$ cat src/rtl/instr_fetch.sv
// Instruction fetch unit: requests one 16-bit instruction word at a time,
// holds it until the decode stage acknowledges it, then advances or
// redirects the PC.
module instr_fetch #(
  parameter logic [31:0] RESET_PC = 32'h0000_0000
) (
  input  logic        clk,
  input  logic        rst,
  input  logic        stall,
  output logic        mem_req,
  output logic [31:0] mem_addr,
  input  logic        mem_ready,
  input  logic [15:0] mem_rdata,
  output logic [15:0] instr,
  output logic        instr_valid,
  input  logic        instr_ack,
  input  logic        branch_taken,
  input  logic [31:0] branch_target,
  output logic [31:0] pc
);

  typedef enum logic [1:0] {
    StIdle,
    StFetch,
    StHold
  } state_e;

  // Instructions are halfword aligned, so the PC never carries bit 0.
  localparam logic [31:0] ResetPcAligned = RESET_PC & ~32'h1;

  state_e      state_q, state_d;
  logic [31:0] pc_q, pc_d;
  logic [15:0] instr_q, instr_d;

  // State, PC and held instruction; reset abandons any outstanding request.
  always_ff @(posedge clk or posedge rst) begin
    if (rst) begin
      state_q <= StIdle;
      pc_q    <= ResetPcAligned;
      instr_q <= 16'h0000;
    end else begin
      state_q <= state_d;
      pc_q    <= pc_d;
      instr_q <= instr_d;
    end
  end

  // Next-state logic: stall only gates starting a fetch, never aborts one.
  always_comb begin
    state_d = state_q;
    pc_d    = pc_q;
    instr_d = instr_q;
    unique case (state_q)
      StIdle: begin
        if (!stall) begin
          state_d = StFetch;
        end
      end
      StFetch: begin
        if (mem_ready) begin
          instr_d = mem_rdata;
          state_d = StHold;
        end
      end
      StHold: begin
        if (instr_ack) begin
          // pc + 2 wraps naturally at 2^32.
          pc_d    = branch_taken ? (branch_target & ~32'h1) : (pc_q + 32'd2);
          state_d = stall ? StIdle : StFetch;
        end
      end
      default: begin
        state_d = StIdle;
      end
    endcase
  end

  // Outputs come straight from registers or the decoded state.
  always_comb begin
    mem_req     = (state_q == StFetch);
    instr_valid = (state_q == StHold);
    mem_addr    = pc_q;
    pc          = pc_q;
    instr       = instr_q;
  end

endmodule

$ cat config.mk
export PLATFORM = asap7
export DESIGN_NAME = instr_fetch
export DESIGN_NICKNAME = d
export VERILOG_FILES = /design/src/rtl/instr_fetch.sv
export SDC_FILE = /design/constraint.sdc
export NUM_CORES = 1
export LEC_CHECK = 0
export ABC_AREA = 1
export BUFFER_PORTS_ARGS = -buffer_cell BUFx3_ASAP7_75t_R
export CORE_ASPECT_RATIO = 0.8
export CORE_MARGIN = 1.2
export CORE_UTILIZATION = 30
export CORNER = TC
export DETAILED_ROUTE_END_ITERATION = 6
export HOLD_SLACK_MARGIN = 6.0
export SLEW_MARGIN = 20
export SYNTH_ARGS = -nofsm -noshare
export SYNTH_HDL_FRONTEND = slang
export SYNTH_SLANG_ARGS = --single-unit
$ cat constraint.sdc
# times in ps, capacitances in fF
create_clock -name clk -period 531 [get_ports clk]
set_input_delay 79.65 -clock clk [delete_from_list [all_inputs] [get_ports clk]]
set_output_delay 79.65 -clock clk [all_outputs]
set_load 0.5 [all_outputs]
# After elaboration in Yosys (flattened, before gate mapping)

Cells that the tools add are included.

Register bits after elaboration: 50
Input port bits: 54
Logic and storage cells: 19

Add/sub/neg operators: 1
Reductions and logical operators: 4
Mux-type cells: 6
Eq/ne operators: 5

Operators by type and width:

| cell                    | number |
|---|---|
| $add A32 B2 Y32 const B | 1 |
| $mux W32                | 1 |
| $mux W2                 | 3 |
| $pmux W2 S3             | 1 |
| $ne A2 B1 Y1 const B    | 2 |
| $reduce_and A2 Y1       | 2 |
| $reduce_and A3 Y1       | 1 |
| $eq A2 B1 Y1 const B    | 1 |
| $eq A2 B2 Y1 const B    | 1 |
| $logic_not A2 Y1        | 1 |
| $ne A2 B2 Y1 const B    | 1 |
| $mux W1                 | 1 |

# Depth between registers and ports, before layout

Gate-level depths: netlist (run 1).

Word-level depth: 3
Mapped depth: 8

# Worst setup path after synthesis (run 1)

No wires, ideal clock.

Path type: reg-to-reg
From: reg pc_q[10], in the netlist mem_addr[10]
To: reg pc_q[21], in the netlist mem_addr[21]
Library setup time: 25.0 ps
Setup slack: 275.9 ps
Stages on the path, launching flop included: 9
Arrival: 230.1 ps
Clock period less this slack: 255.1 ps
Path buffers: 0
Required time: 506.0 ps
Cells stage by stage: DFFASRHQNx1 -> NOR2x1 -> NAND2x1 -> NOR2x1 -> NAND2x2 -> INVx1 -> NAND2x1 -> AOI21x1 -> OAI21x1

Word-level cells in the longest chain between the ends: 2

RTL lines:

| item                     | RTL line | text |
|---|---|---|
| start: declaration       | 32       | `logic [31:0] pc_q, pc_d;` |
| start signal: assignment | 39       | `pc_q <= ResetPcAligned;` |
| start signal: assignment | 43       | `pc_q <= pc_d;` |
| $add A32 B2 Y32          | 68       | `pc_d = branch_taken ? (branch_target & ~32'h1) : (pc_q + 32'd2);` |
| $mux W32                 | 68       |  |

Every way passes these cells.
A chain may end at the register's enable or synchronous reset.

# Worst setup path after layout (run 1)

From: reg state_q[0]
To: out instr_valid

Word-level cells in the longest chain between the ends: 1

RTL lines:

| item                     | RTL line | text |
|---|---|---|
| start: declaration       | 31       | `state_e state_q, state_d;` |
| start signal: assignment | 38       | `state_q <= StIdle;` |
| start signal: assignment | 42       | `state_q <= state_d;` |
| $eq A2 B2 Y1             | 81       | `instr_valid = (state_q == StHold);` |
| end: declaration         | 15       | `output logic instr_valid,` |

Every way passes these cells.

==> flow_results.xml, run 1 <==
<?xml version="1.0" encoding="UTF-8"?>
<metrics>
  <group name="status">
    <metric name="run_status" unit="">complete, no violations</metric>
  </group>
  <group name="timing">
    <metric name="setup_viol_count_final" unit="">0</metric>
    <metric name="max_freq" unit="GHz">3.00</metric>
    <metric name="report.final.hold_viol_count" unit="">0</metric>
    <metric name="rsz_0062_raised_after_global_routing" unit="">false</metric>
    <metric name="timing.setup.tns" unit="ps">0</metric>
    <metric name="pins_over_slew_limit" unit="">0</metric>
    <metric name="hold_slack" unit="ps">34.7</metric>
    <metric name="setup_slack" unit="ps">198</metric>
    <metric name="final_critical_period" unit="ps">333</metric>
    <metric name="relSlewSlack" unit="%">29.6</metric>
    <metric name="final_period_util" unit="%">62.8</metric>
    <metric name="tightest_slew" unit="ps">225</metric>
    <metric name="fin_skew" unit="ps">4.28</metric>
  </group>
  <group name="clocking">
    <metric name="clock_tree.buffer_depth" unit="">2</metric>
    <metric name="cts_hold_buf" unit="">0</metric>
    <metric name="tritoncts.num_buffers" unit="">5</metric>
    <metric name="worstSkewPairLatency" unit="ps">61</metric>
    <metric name="cts-root-buf" unit="">BUFx4</metric>
    <metric name="cts_sinks" unit="">49</metric>
    <metric name="clkSlewWorstSetupHoldPaths" unit="ps">28</metric>
    <metric name="tritoncts" unit="">done</metric>
    <metric name="cts.repair_timing.setup_buffer_count" unit="">0</metric>
    <metric name="cts_max_level" unit="">2</metric>
    <metric name="post_cts_resize_count" unit="">0</metric>
  </group>
  <group name="synthesis">
    <metric name="synth.most_common_cell" unit="">NOR2x1</metric>
    <metric name="ys.flop_type" unit="">DFFASRHQNx1</metric>
    <metric name="async_flop_share" unit="%">100</metric>
    <metric name="ys_seq_area_share" unit="%">35.0</metric>
    <metric name="synth_cell_types" unit="">27</metric>
    <metric name="synth_top_area_share" unit="%">35.0</metric>
    <metric name="synth.top_cells.by_count" unit="">72 x NOR2x1, 66 x INVx1, 57 x AO21x1</metric>
    <metric name="synth_top_cell_by_area" unit="">DFFASRHQNx1</metric>
    <metric name="synth.ff_latch_count" unit="">49</metric>
    <metric name="avgSynthCellArea" unit="um2">0.118</metric>
    <metric name="yosys_warnings" unit="">1</metric>
    <metric name="cell_area_after_technology_mapping" unit="um2">53.0</metric>
    <metric name="biggest_area_contributors_in_the_synthesized_netlist" unit="">DFFASRHQNx1 35%, NOR2x1 12%, OAI21x1 9.5%, AO21x1 9.4%, NAND2x1 7.9%</metric>
    <metric name="syn-instance-count" unit="">449</metric>
  </group>
  <group name="finish">
    <metric name="drive_gt1_share" unit="%">30.4</metric>
    <metric name="num_antenna_cells" unit="">0</metric>
    <metric name="layout.nets" unit="">646</metric>
    <metric name="syn_to_final_growth" unit="%">26.1</metric>
  </group>
  <group name="global_routing">
    <metric name="overflow_left_after_global_routing" unit="">0</metric>
    <metric name="grt_use_total" unit="%">6.43</metric>
    <metric name="grt_pass1_wl" unit="mm">2.05</metric>
    <metric name="grt_start_max_net_pins" unit="">50</metric>
    <metric name="first_global_vias" unit="">4074</metric>
  </group>
  <group name="place">
    <metric name="last_weighted_congestion_value_of_the_routability_driven_placer" unit="">0.548</metric>
    <metric name="dpl_worst_slack" unit="ps">177</metric>
    <metric name="dpl.hpwl" unit="mm">1.04</metric>
    <metric name="portbufs" unit="">132</metric>
  </group>
  <group name="routing">
    <metric name="drt_iter0_markers" unit="">23</metric>
    <metric name="wl_m4" unit="um">119</metric>
    <metric name="drt_wl_total" unit="mm">1.30</metric>
    <metric name="drt.antenna.violating_nets" unit="">0</metric>
    <metric name="via_count" unit="">4140</metric>
    <metric name="drcViolationCount" unit="">0</metric>
    <metric name="m3_routed_wl" unit="um">535</metric>
    <metric name="detailedRoute.firstPassIterationCount" unit="">3</metric>
    <metric name="avgRoutedWirePerCell" unit="um">1.91</metric>
    <metric name="detail_route.vias_per_cell" unit="">6.10</metric>
    <metric name="routedLengthm2" unit="um">561</metric>
  </group>
  <group name="power_and_ir_drop">
    <metric name="static_leakage" unit="nW">46.5</metric>
    <metric name="pwr_density_cell" unit="mW/mm2">10500</metric>
    <metric name="irDropWorstVdd" unit="mV">3.48</metric>
  </group>
  <group name="floorplanning">
    <metric name="die_x" unit="um">17.3</metric>
    <metric name="die_area" unit="um2">247</metric>
    <metric name="io_pins" unit="">136</metric>
    <metric name="num_rows" unit="">43</metric>
    <metric name="coreArea" unit="um2">172</metric>
    <metric name="initial_core_util" unit="%">30.9</metric>
    <metric name="floorplan.die.height" unit="um">14.3</metric>
  </group>
  <group name="critical_path">
    <metric name="cp_max_fo" unit="">17</metric>
    <metric name="worstPathArrival" unit="ps">254</metric>
    <metric name="crit-reg2reg-launch" unit="">state_q[1]</metric>
    <metric name="critical_path.endpoint_type" unit="">output pin</metric>
    <metric name="r2r_setup_slack" unit="ps">244</metric>
    <metric name="kind_of_start_point_of_the_critical_path" unit="">register</metric>
    <metric name="critPathKind" unit="">register to output pin</metric>
    <metric name="crit-reg2reg-capture" unit="">mem_addr[3]</metric>
    <metric name="reg2reg_depth" unit="">7</metric>
    <metric name="timing.critical_path.required" unit="ps">451</metric>
  </group>
  <group name="min_path">
    <metric name="min_path_type" unit="">input port to register</metric>
    <metric name="min_delay_path_depth" unit="">2</metric>
    <metric name="min_to" unit="">instr[3]</metric>
    <metric name="holdCritStartpoint" unit="">mem_rdata[3]</metric>
  </group>
  <group name="job">
    <metric name="max_cap_violations" unit="">0</metric>
  </group>
</metrics>
[how the worst max path moves through the flow]
stage,from,to,slack (ps),depth (start not counted)
2_1_floorplan,mem_addr[10],mem_addr[21],276,8
3_3_place_gp,branch_taken,mem_addr[30],176,5
3_5_place_dp,branch_taken,mem_addr[26],177,5
4_1_cts,state_q[0],instr_valid,195,3
5_1_grt,state_q[0],instr_valid,183,3
6_report,state_q[0],instr_valid,198,3
[where the power goes]
part | switching, mW | internal (mW) | leakage (nW)
clock | 0.0373 | 0.0266 | 1.06
sequential | 0.0680 | 0.185 | 8.48
combinational | 0.176 | 0.208 | 37.0
total | 0.281 | 0.420 | 46.5
[final cells by class]
class | count | area [um2]
Clock buffer | 6 | 0.714
Clock inverter | 2 | 0.146
Fill cell | 882 | 105
Inverter | 70 | 3.15
Multi-Input combinational cell | 279 | 27.5
Sequential cell | 49 | 18.6
Tap cell | 86 | 2.51
Tie cell | 51 | 2.23
Timing Repair Buffer | 136 | 12.0
[stage by stage]
step	cell area [um2]	power, mW	util [%]	instances
3_3_place_gp	65.7	0.640	38.2	669
4_1_cts	66.8	0.710	38.9	679
2_1_floorplan	55.2	0.507	-	498
5_1_grt	66.8	0.735	38.9	679
3_5_place_dp	66.0	0.646	38.4	671
6_report	66.8	0.701	38.9	679
[flip-flops by register name (all words and copies together) (netlist names)]
register and flops:
instr 16, mem_addr 31, state_q 2
[cells in the final DEF (no fill, tap or decap), types with 14 or more instances in the layout]
cell type    Yosys  final
OAI21x1         43     43
NOR2x1          72     72
INVx1           66     65
AOI21x1         16     16
DFFASRHQNx1     49     49
TIEHIx1          1     49
AO21x1          57     57
NAND2x1         48     48
OA21x2          14     14
BUFx3            1    134
[layer usage]
metal  track usage, %  share of wire (%)  vias up
M1                  -                  -     1610
M5               2.81                6.5        2
M6                  0                  0        0
M4               2.64                9.2       86
M3               11.0                 41      249
M7                  0                  0        -
M2               15.3                 43     2193
[logic make-up (layout without fill, tap and decap cells)]
kind of cell	Yosys count	after routing	synth area share, %
other cells	2	51	0.165
buf+inv	119	214	12.9
simple gates	143	143	25.2
flops	49	49	35.0
compound gates	136	136	26.7
[worst max-delay path: stages, from the launching register on]
cell,delay [ps]
DFFASRHQNx1,73
INVx1,19
NOR2x1,62
BUFx3,37
Note: power is estimated with default switching activity, not from simulation.
==> inputs of run 2 (changes only) <==
ABC_AREA = 0   (was 1)
clock period = 280 ps   (was 531 ps; I/O delays follow)
==> run 2 against run 1 <==
  * The flow now finishes with violations (setup timing)
  * Critical path depth up 3
  * Die area fell by 11%
  * Critical path type is now register to register
  * Routed wire length fell by 2.5%
  * Non-clock buffer count is 63 higher
  * Combinational power grew 73%
  * Via count increased by 2.1%
  * Sequential power up 60%
  * Final cell count decreased by 5.0%
  * Core utilization grew 4.5 points
  * Register-to-register slack lost 270 ps
==> flow_results.xml, run 2 <==
<?xml version="1.0" encoding="UTF-8"?>
<metrics>
  <group name="timing">
    <metric name="tightest_slew" unit="ps">125</metric>
    <metric name="setup_slack" unit="ps">-22.2</metric>
    <metric name="final_period_util" unit="%">108</metric>
    <metric name="rsz_0062_raised_after_global_routing" unit="">true</metric>
    <metric name="pins_over_slew_limit" unit="">0</metric>
    <metric name="report.final.hold_viol_count" unit="">0</metric>
    <metric name="fin_skew" unit="ps">4.16</metric>
    <metric name="max_freq" unit="GHz">3.31</metric>
    <metric name="timing.setup.tns" unit="ps">-285</metric>
    <metric name="setup_viol_count_final" unit="">24</metric>
    <metric name="relSlewSlack" unit="%">61.1</metric>
    <metric name="final_critical_period" unit="ps">302</metric>
  </group>
  <group name="clocking">
    <metric name="worstSkewPairLatency" unit="ps">59</metric>
    <metric name="tritoncts" unit="">done</metric>
    <metric name="cts_sinks" unit="">49</metric>
    <metric name="cts-root-buf" unit="">BUFx4</metric>
    <metric name="clock_tree.buffer_depth" unit="">2</metric>
    <metric name="cts_max_level" unit="">2</metric>
    <metric name="tritoncts.num_buffers" unit="">5</metric>
    <metric name="clkSlewWorstSetupHoldPaths" unit="ps">28</metric>
  </group>
  <group name="routing">
    <metric name="via_count" unit="">4228</metric>
    <metric name="detail_route.vias_per_cell" unit="">6.56</metric>
    <metric name="drt.antenna.violating_nets" unit="">0</metric>
    <metric name="drt_iter0_markers" unit="">83</metric>
    <metric name="drt_wl_total" unit="mm">1.27</metric>
    <metric name="drcViolationCount" unit="">0</metric>
    <metric name="avgRoutedWirePerCell" unit="um">1.96</metric>
    <metric name="detailedRoute.firstPassIterationCount" unit="">3</metric>
  </group>
  <group name="floorplanning">
    <metric name="die_area" unit="um2">219</metric>
    <metric name="io_pins" unit="">136</metric>
    <metric name="die_x" unit="um">16.3</metric>
    <metric name="coreArea" unit="um2">149</metric>
    <metric name="floorplan.die.height" unit="um">13.5</metric>
    <metric name="initial_core_util" unit="%">30.9</metric>
    <metric name="num_rows" unit="">40</metric>
  </group>
  <group name="synthesis">
    <metric name="biggest_area_contributors_in_the_synthesized_netlist" unit="">DFFASRHQNx1 40%, BUFx2 8.2%, OA21x2 6.0%, INVx1 5.6%, AO21x1 5.3%</metric>
    <metric name="ys_seq_area_share" unit="%">40.3</metric>
    <metric name="syn-instance-count" unit="">365</metric>
    <metric name="yosys_warnings" unit="">1</metric>
    <metric name="async_flop_share" unit="%">100</metric>
    <metric name="synth_top_area_share" unit="%">40.3</metric>
    <metric name="synth_cell_types" unit="">32</metric>
    <metric name="synth_top_cell_by_area" unit="">DFFASRHQNx1</metric>
    <metric name="synth.top_cells.by_count" unit="">59 x INVx1, 52 x BUFx2, 49 x DFFASRHQNx1</metric>
    <metric name="synth.ff_latch_count" unit="">49</metric>
    <metric name="avgSynthCellArea" unit="um2">0.126</metric>
    <metric name="ys.flop_type" unit="">DFFASRHQNx1</metric>
    <metric name="cell_area_after_technology_mapping" unit="um2">46.1</metric>
    <metric name="synth.most_common_cell" unit="">INVx1</metric>
  </group>
  <group name="finish">
    <metric name="syn_to_final_growth" unit="%">40.5</metric>
    <metric name="most_used_cells_in_the_layout_excluding_fill_and_tap_cells" unit="">169 x BUFx3, 57 x INVx1, 49 x DFFASRHQNx1, 49 x TIEHIx1, 28 x AO21x1</metric>
    <metric name="finalCoreUtilization" unit="%">43.4</metric>
    <metric name="final_cell_count_without_fillers" unit="">645</metric>
    <metric name="num_antenna_cells" unit="">0</metric>
    <metric name="layout.nets" unit="">619</metric>
    <metric name="drive_gt1_share" unit="%">47.1</metric>
    <metric name="layout_commonest_cell" unit="">BUFx3</metric>
    <metric name="fillerInstances" unit="">799</metric>
    <metric name="flip_flop_count_of_the_largest_register_after_layout" unit="">31</metric>
  </group>
  <group name="power_and_ir_drop">
    <metric name="pwr_density_cell" unit="mW/mm2">18200</metric>
    <metric name="total_power" unit="mW">1.18</metric>
    <metric name="irDropWorstVdd" unit="mV">4.64</metric>
    <metric name="static_leakage" unit="nW">52.9</metric>
  </group>
  <group name="critical_path">
    <metric name="crit_path_max_incr_delay" unit="ps">64</metric>
    <metric name="cells_traversed_along_the_worst_timing_path" unit="">OR5x1 &gt; OR5x1 &gt; BUFx3 &gt; OR4x1 &gt; AO21x1 &gt; AO22x2</metric>
    <metric name="kind_of_start_point_of_the_critical_path" unit="">register</metric>
    <metric name="cp_max_fo" unit="">6</metric>
    <metric name="critical_path.endpoint_type" unit="">register</metric>
    <metric name="critPathKind" unit="">register to register</metric>
    <metric name="reg2reg_depth" unit="">6</metric>
    <metric name="worstPathArrival" unit="ps">358</metric>
    <metric name="timing.critical_path.required" unit="ps">336</metric>
    <metric name="crit_slowest_cell" unit="">OR5x1</metric>
    <metric name="critical_path.most_common_cell" unit="">OR5x1</metric>
  </group>
  <group name="place">
    <metric name="last_weighted_congestion_value_of_the_routability_driven_placer" unit="">0.535</metric>
    <metric name="portbufs" unit="">132</metric>
    <metric name="dpl.hpwl" unit="um">967</metric>
    <metric name="numPlacedInstances" unit="">611</metric>
  </group>
  <group name="job">
    <metric name="max_cap_violations" unit="">0</metric>
  </group>
  <group name="global_routing">
    <metric name="first_global_vias" unit="">3994</metric>
    <metric name="grt_pass1_wl" unit="mm">1.93</metric>
    <metric name="grt_start_max_net_pins" unit="">45</metric>
    <metric name="overflow_left_after_global_routing" unit="">0</metric>
    <metric name="grt_use_total" unit="%">6.82</metric>
  </group>
  <group name="min_path">
    <metric name="min_delay_path_depth" unit="">3</metric>
    <metric name="min_path_type" unit="">input port to register</metric>
  </group>
  <group name="status">
    <metric name="violations_in_the_final_reports" unit="">setup timing</metric>
    <metric name="run_status" unit="">finished with violations</metric>
  </group>
</metrics>
## run 2: cell count changes after synthesis, sizes merged, moves of 10 or more
cell,previous run,this run
NAND2,52,18
AOI21,16,3
AO32,1,16
AO21,58,28
NOR2,77,11
OAI21,43,8
OR3,0,20
OA21,14,27
INV,70,59
AO22,2,12
## run 2: logic make-up (layout without fill, tap and decap cells)
kind of cell	count (synthesis)	count (layout)	share of synthesized area [%]
AND/OR/NAND/NOR	88	88	17.9
AO/OA/AOI/OAI	111	111	26.7
other	2	51	0.190
buffers and inverters	114	265	14.6
XOR/XNOR	1	1	0.348
flip-flops	49	49	40.3
## run 2: cell type report
type / instances / area [um2] / share of cell area (%)
Tie cell: 51 / 2.23 / 3.44
Timing Repair Buffer: 199 / 17.5 / 27.0
Tap cell: 80 / 2.33 / 3.60
Clock buffer: 7 / 0.758 / 1.17
Sequential cell: 49 / 18.6 / 28.7
Multi-Input combinational cell: 200 / 20.8 / 32.1
Inverter: 59 / 2.61 / 4.03
## run 2: per-layer routing
metal  wire length (um)  track usage [%]
M7                    0                0
M6                    0                0
M5                   94             3.19
M4                  119             2.18
M3                  575             12.8
M2                  477             15.4
## run 2: power breakdown
part / switching, mW / total [mW] / internal (mW)
combinational: 0.266 / 0.664 / 0.397
clock: 0.0638 / 0.112 / 0.0480
sequential: 0.0697 / 0.406 / 0.336
total: 0.400 / 1.18 / 0.782
## run 2: what timing repair did
item | in CTS | in global routing
gates resized for setup | 1 | 3
setup buffers | 4 | 1
endpoints found under the setup margin | 20 | 26
hold endpoints to repair | 21 | 1
pin swaps | 23 | 5
hold buffers | 21 | 1
## run 2: critical path: cells and delay by family, from the launching register on
family,cells,cell delay [ps]
simple gates,3,159
flops,1,64
compound gates,2,46
buf+inv,1,30
## run 2: final timing paths
check	slack (ps)	to	from
worst max-delay path	-22	mem_addr[21]	mem_addr[1]
worst min-delay path	6	mem_addr[29]	branch_target[29]
worst max register to register	-22	mem_addr[21]	mem_addr[1]
worst min register to register	68	mem_addr[27]	mem_addr[27]
max in group asynchronous	176	mem_addr[19]	rst
min in group asynchronous	20	instr[5]	rst
## run 2: metrics by stage
stage	cell area [um2]	hold WS (ps)	setup slack (ps)
6_report	64.8	5.78	-22.2
5_1_grt	64.8	6.75	-28.8
4_1_cts	64.6	6.70	-24.5
3_5_place_dp	61.8	67.9	-29.0
3_3_place_gp	61.8	67.9	-26.7
2_1_floorplan	48.3	50.2	-41.2
==> inputs of run 3 (changes only) <==
SETUP_SLACK_MARGIN = 15.0   (was not set)
==> run 3 against run 2 <==
  * The run still ends with setup timing unresolved
  * Clock power is essentially flat
  * Non-clock buffer count up 3
  * Flip-flop and latch count is the same
  * Via count is 0.71% higher
  * Sequential share of layout area decreased by 0.20 points
  * Total power rose by 1.4%
  * Core utilization up 0.30 points
  * First-iteration DRC count up 8.4%
  * Die area unchanged
  * Clock skew about the same
  * Critical path type unchanged
  * Highest routed layer unchanged
==> flow_results.xml, run 3 (synthesis gave the netlist of run 2 again) <==
<?xml version="1.0" encoding="UTF-8"?>
<metrics>
  <group name="status">
    <metric name="run_status" unit="">finished with violations</metric>
    <metric name="violations_in_the_final_reports" unit="">setup timing</metric>
  </group>
  <group name="min_path">
    <metric name="min_delay_path_depth" unit="">3</metric>
    <metric name="min_path_type" unit="">input port to register</metric>
    <metric name="min_to" unit="">mem_addr[29]</metric>
    <metric name="holdCritStartpoint" unit="">branch_target[29]</metric>
  </group>
  <group name="timing">
    <metric name="relSlewSlack" unit="%">63.3</metric>
    <metric name="setup_slack" unit="ps">-21.1</metric>
    <metric name="rsz_0062_raised_after_global_routing" unit="">true</metric>
    <metric name="fin_skew" unit="ps">4.20</metric>
    <metric name="final_period_util" unit="%">108</metric>
    <metric name="max_freq" unit="GHz">3.32</metric>
    <metric name="tightest_slew" unit="ps">117</metric>
    <metric name="report.final.hold_viol_count" unit="">0</metric>
    <metric name="final_critical_period" unit="ps">301</metric>
    <metric name="timing.setup.tns" unit="ps">-255</metric>
    <metric name="setup_viol_count_final" unit="">22</metric>
    <metric name="hold_slack" unit="ps">7.93</metric>
    <metric name="pins_over_slew_limit" unit="">0</metric>
  </group>
  <group name="job">
    <metric name="max_cap_violations" unit="">0</metric>
  </group>
  <group name="critical_path">
    <metric name="reg2reg_depth" unit="">6</metric>
    <metric name="crit-reg2reg-launch" unit="">mem_addr[5]</metric>
    <metric name="critPathKind" unit="">register to register</metric>
    <metric name="critical_path.endpoint_type" unit="">register</metric>
    <metric name="timing.critical_path.required" unit="ps">337</metric>
    <metric name="r2r_setup_slack" unit="ps">-21</metric>
    <metric name="kind_of_start_point_of_the_critical_path" unit="">register</metric>
    <metric name="crit-reg2reg-capture" unit="">mem_addr[31]</metric>
    <metric name="worstPathArrival" unit="ps">358</metric>
    <metric name="cp_max_fo" unit="">4</metric>
  </group>
  <group name="clocking">
    <metric name="cts-root-buf" unit="">BUFx4</metric>
    <metric name="tritoncts" unit="">done</metric>
    <metric name="cts_max_level" unit="">2</metric>
    <metric name="cts_sinks" unit="">49</metric>
    <metric name="worstSkewPairLatency" unit="ps">59</metric>
    <metric name="clkSlewWorstSetupHoldPaths" unit="ps">27</metric>
    <metric name="tritoncts.num_buffers" unit="">5</metric>
    <metric name="clock_tree.buffer_depth" unit="">2</metric>
  </group>
  <group name="global_routing">
    <metric name="grt_start_max_net_pins" unit="">37</metric>
    <metric name="first_global_vias" unit="">3983</metric>
    <metric name="grt_use_total" unit="%">7.06</metric>
    <metric name="overflow_left_after_global_routing" unit="">0</metric>
    <metric name="grt_pass1_wl" unit="mm">1.97</metric>
  </group>
  <group name="floorplanning">
    <metric name="initial_core_util" unit="%">30.9</metric>
    <metric name="coreArea" unit="um2">149</metric>
    <metric name="die_x" unit="um">16.3</metric>
    <metric name="die_area" unit="um2">219</metric>
    <metric name="num_rows" unit="">40</metric>
    <metric name="io_pins" unit="">136</metric>
    <metric name="floorplan.die.height" unit="um">13.5</metric>
  </group>
  <group name="routing">
    <metric name="drt_wl_total" unit="mm">1.30</metric>
    <metric name="detail_route.vias_per_cell" unit="">6.58</metric>
    <metric name="via_count" unit="">4258</metric>
    <metric name="drt.antenna.violating_nets" unit="">0</metric>
    <metric name="drcViolationCount" unit="">0</metric>
    <metric name="avgRoutedWirePerCell" unit="um">2.01</metric>
    <metric name="detailedRoute.firstPassIterationCount" unit="">4</metric>
    <metric name="drt_iter0_markers" unit="">90</metric>
  </group>
  <group name="place">
    <metric name="last_weighted_congestion_value_of_the_routability_driven_placer" unit="">0.569</metric>
    <metric name="dpl_worst_slack" unit="ps">-25.9</metric>
    <metric name="dpl.hpwl" unit="um">990</metric>
    <metric name="placed_cell_area" unit="um2">62.2</metric>
    <metric name="portbufs" unit="">132</metric>
  </group>
  <group name="power_and_ir_drop">
    <metric name="irDropWorstVdd" unit="mV">4.56</metric>
    <metric name="pwr_density_cell" unit="mW/mm2">18400</metric>
    <metric name="static_leakage" unit="nW">53.5</metric>
  </group>
  <group name="finish">
    <metric name="drive_gt1_share" unit="%">47.6</metric>
    <metric name="post-route-cell-area" unit="um2">65.3</metric>
    <metric name="most_used_cells_in_the_layout_excluding_fill_and_tap_cells" unit="">171 x BUFx3, 58 x INVx1, 49 x DFFASRHQNx1, 49 x TIEHIx1, 28 x AO21x1</metric>
    <metric name="flip_flop_count_of_the_largest_register_after_layout" unit="">31</metric>
    <metric name="syn_to_final_growth" unit="%">41.5</metric>
    <metric name="finalCoreUtilization" unit="%">43.7</metric>
    <metric name="num_antenna_cells" unit="">0</metric>
    <metric name="layout.nets" unit="">622</metric>
    <metric name="layout_commonest_cell" unit="">BUFx3</metric>
  </group>
</metrics>
run 3: through the flow:
| step | power [mW] | std cells |
|---|---|---|
| final | 1.20 | 647 |
| after global routing | 1.25 | 647 |
| after global placement | 1.08 | 614 |
| after floorplan | 0.771 | 414 |
| after detailed placement | 1.08 | 614 |
| after CTS | 1.21 | 646 |
run 3: routing by layer:
| metal | routed length (um) | GRT usage (%) | up-vias | share of wire (%) |
|---|---|---|---|---|
| M2 | 486 | 15.6 | 2285 | 37 |
| M1 | - | - | 1567 | - |
| M4 | 114 | 2.07 | 97 | 8.8 |
| M7 | 0 | 0 | - | 0 |
| M6 | 0 | 0 | 0 | 0 |
| M3 | 604 | 13.4 | 309 | 47 |
| M5 | 92 | 3.61 | 0 | 7.1 |
run 3: power breakdown:
part	internal [mW]	switching (mW)	total (mW)
clock	0.0476	0.0650	0.113
combinational	0.410	0.268	0.678
sequential	0.336	0.0713	0.408
run 3: critical path, cell delays in order, from the launching register on:
cell         delay, ps
DFFASRHQNx1         64
OR5x1               57
BUFx3               26
OR3x2               41
OR2x6               30
OR5x1               44
OA211x2             36
run 3: cell type report:
class	instances	area, um2
multi-input cells	200	21.0
well taps	80	2.33
inverters	59	2.60
flip-flops and latches	49	18.6
clock buffers	6	0.714
repair buffers	202	17.9
fillers	775	84.0
tie cells	51	2.23
run 3: worst max path at each step:
stage	depth (start not counted)	end	slack, ps	start
6_report	6	mem_addr[31]	-21	mem_addr[5]
5_1_grt	6	mem_addr[31]	-29	mem_addr[5]
4_1_cts	6	mem_addr[31]	-19	mem_addr[5]
3_5_place_dp	6	mem_addr[31]	-26	mem_addr[5]
3_3_place_gp	6	mem_addr[31]	-25	mem_addr[5]
2_1_floorplan	7	mem_addr[26]	-41	mem_addr[1]
run 3: what timing repair did:
item	4_1_cts	5_1_grt
gates cloned	0	0
setup endpoints to repair	24	27
endpoints found under the hold margin	44	0
gates resized for setup	5	3
setup buffers	4	2
pin swaps	15	4
hold buffers	22	0
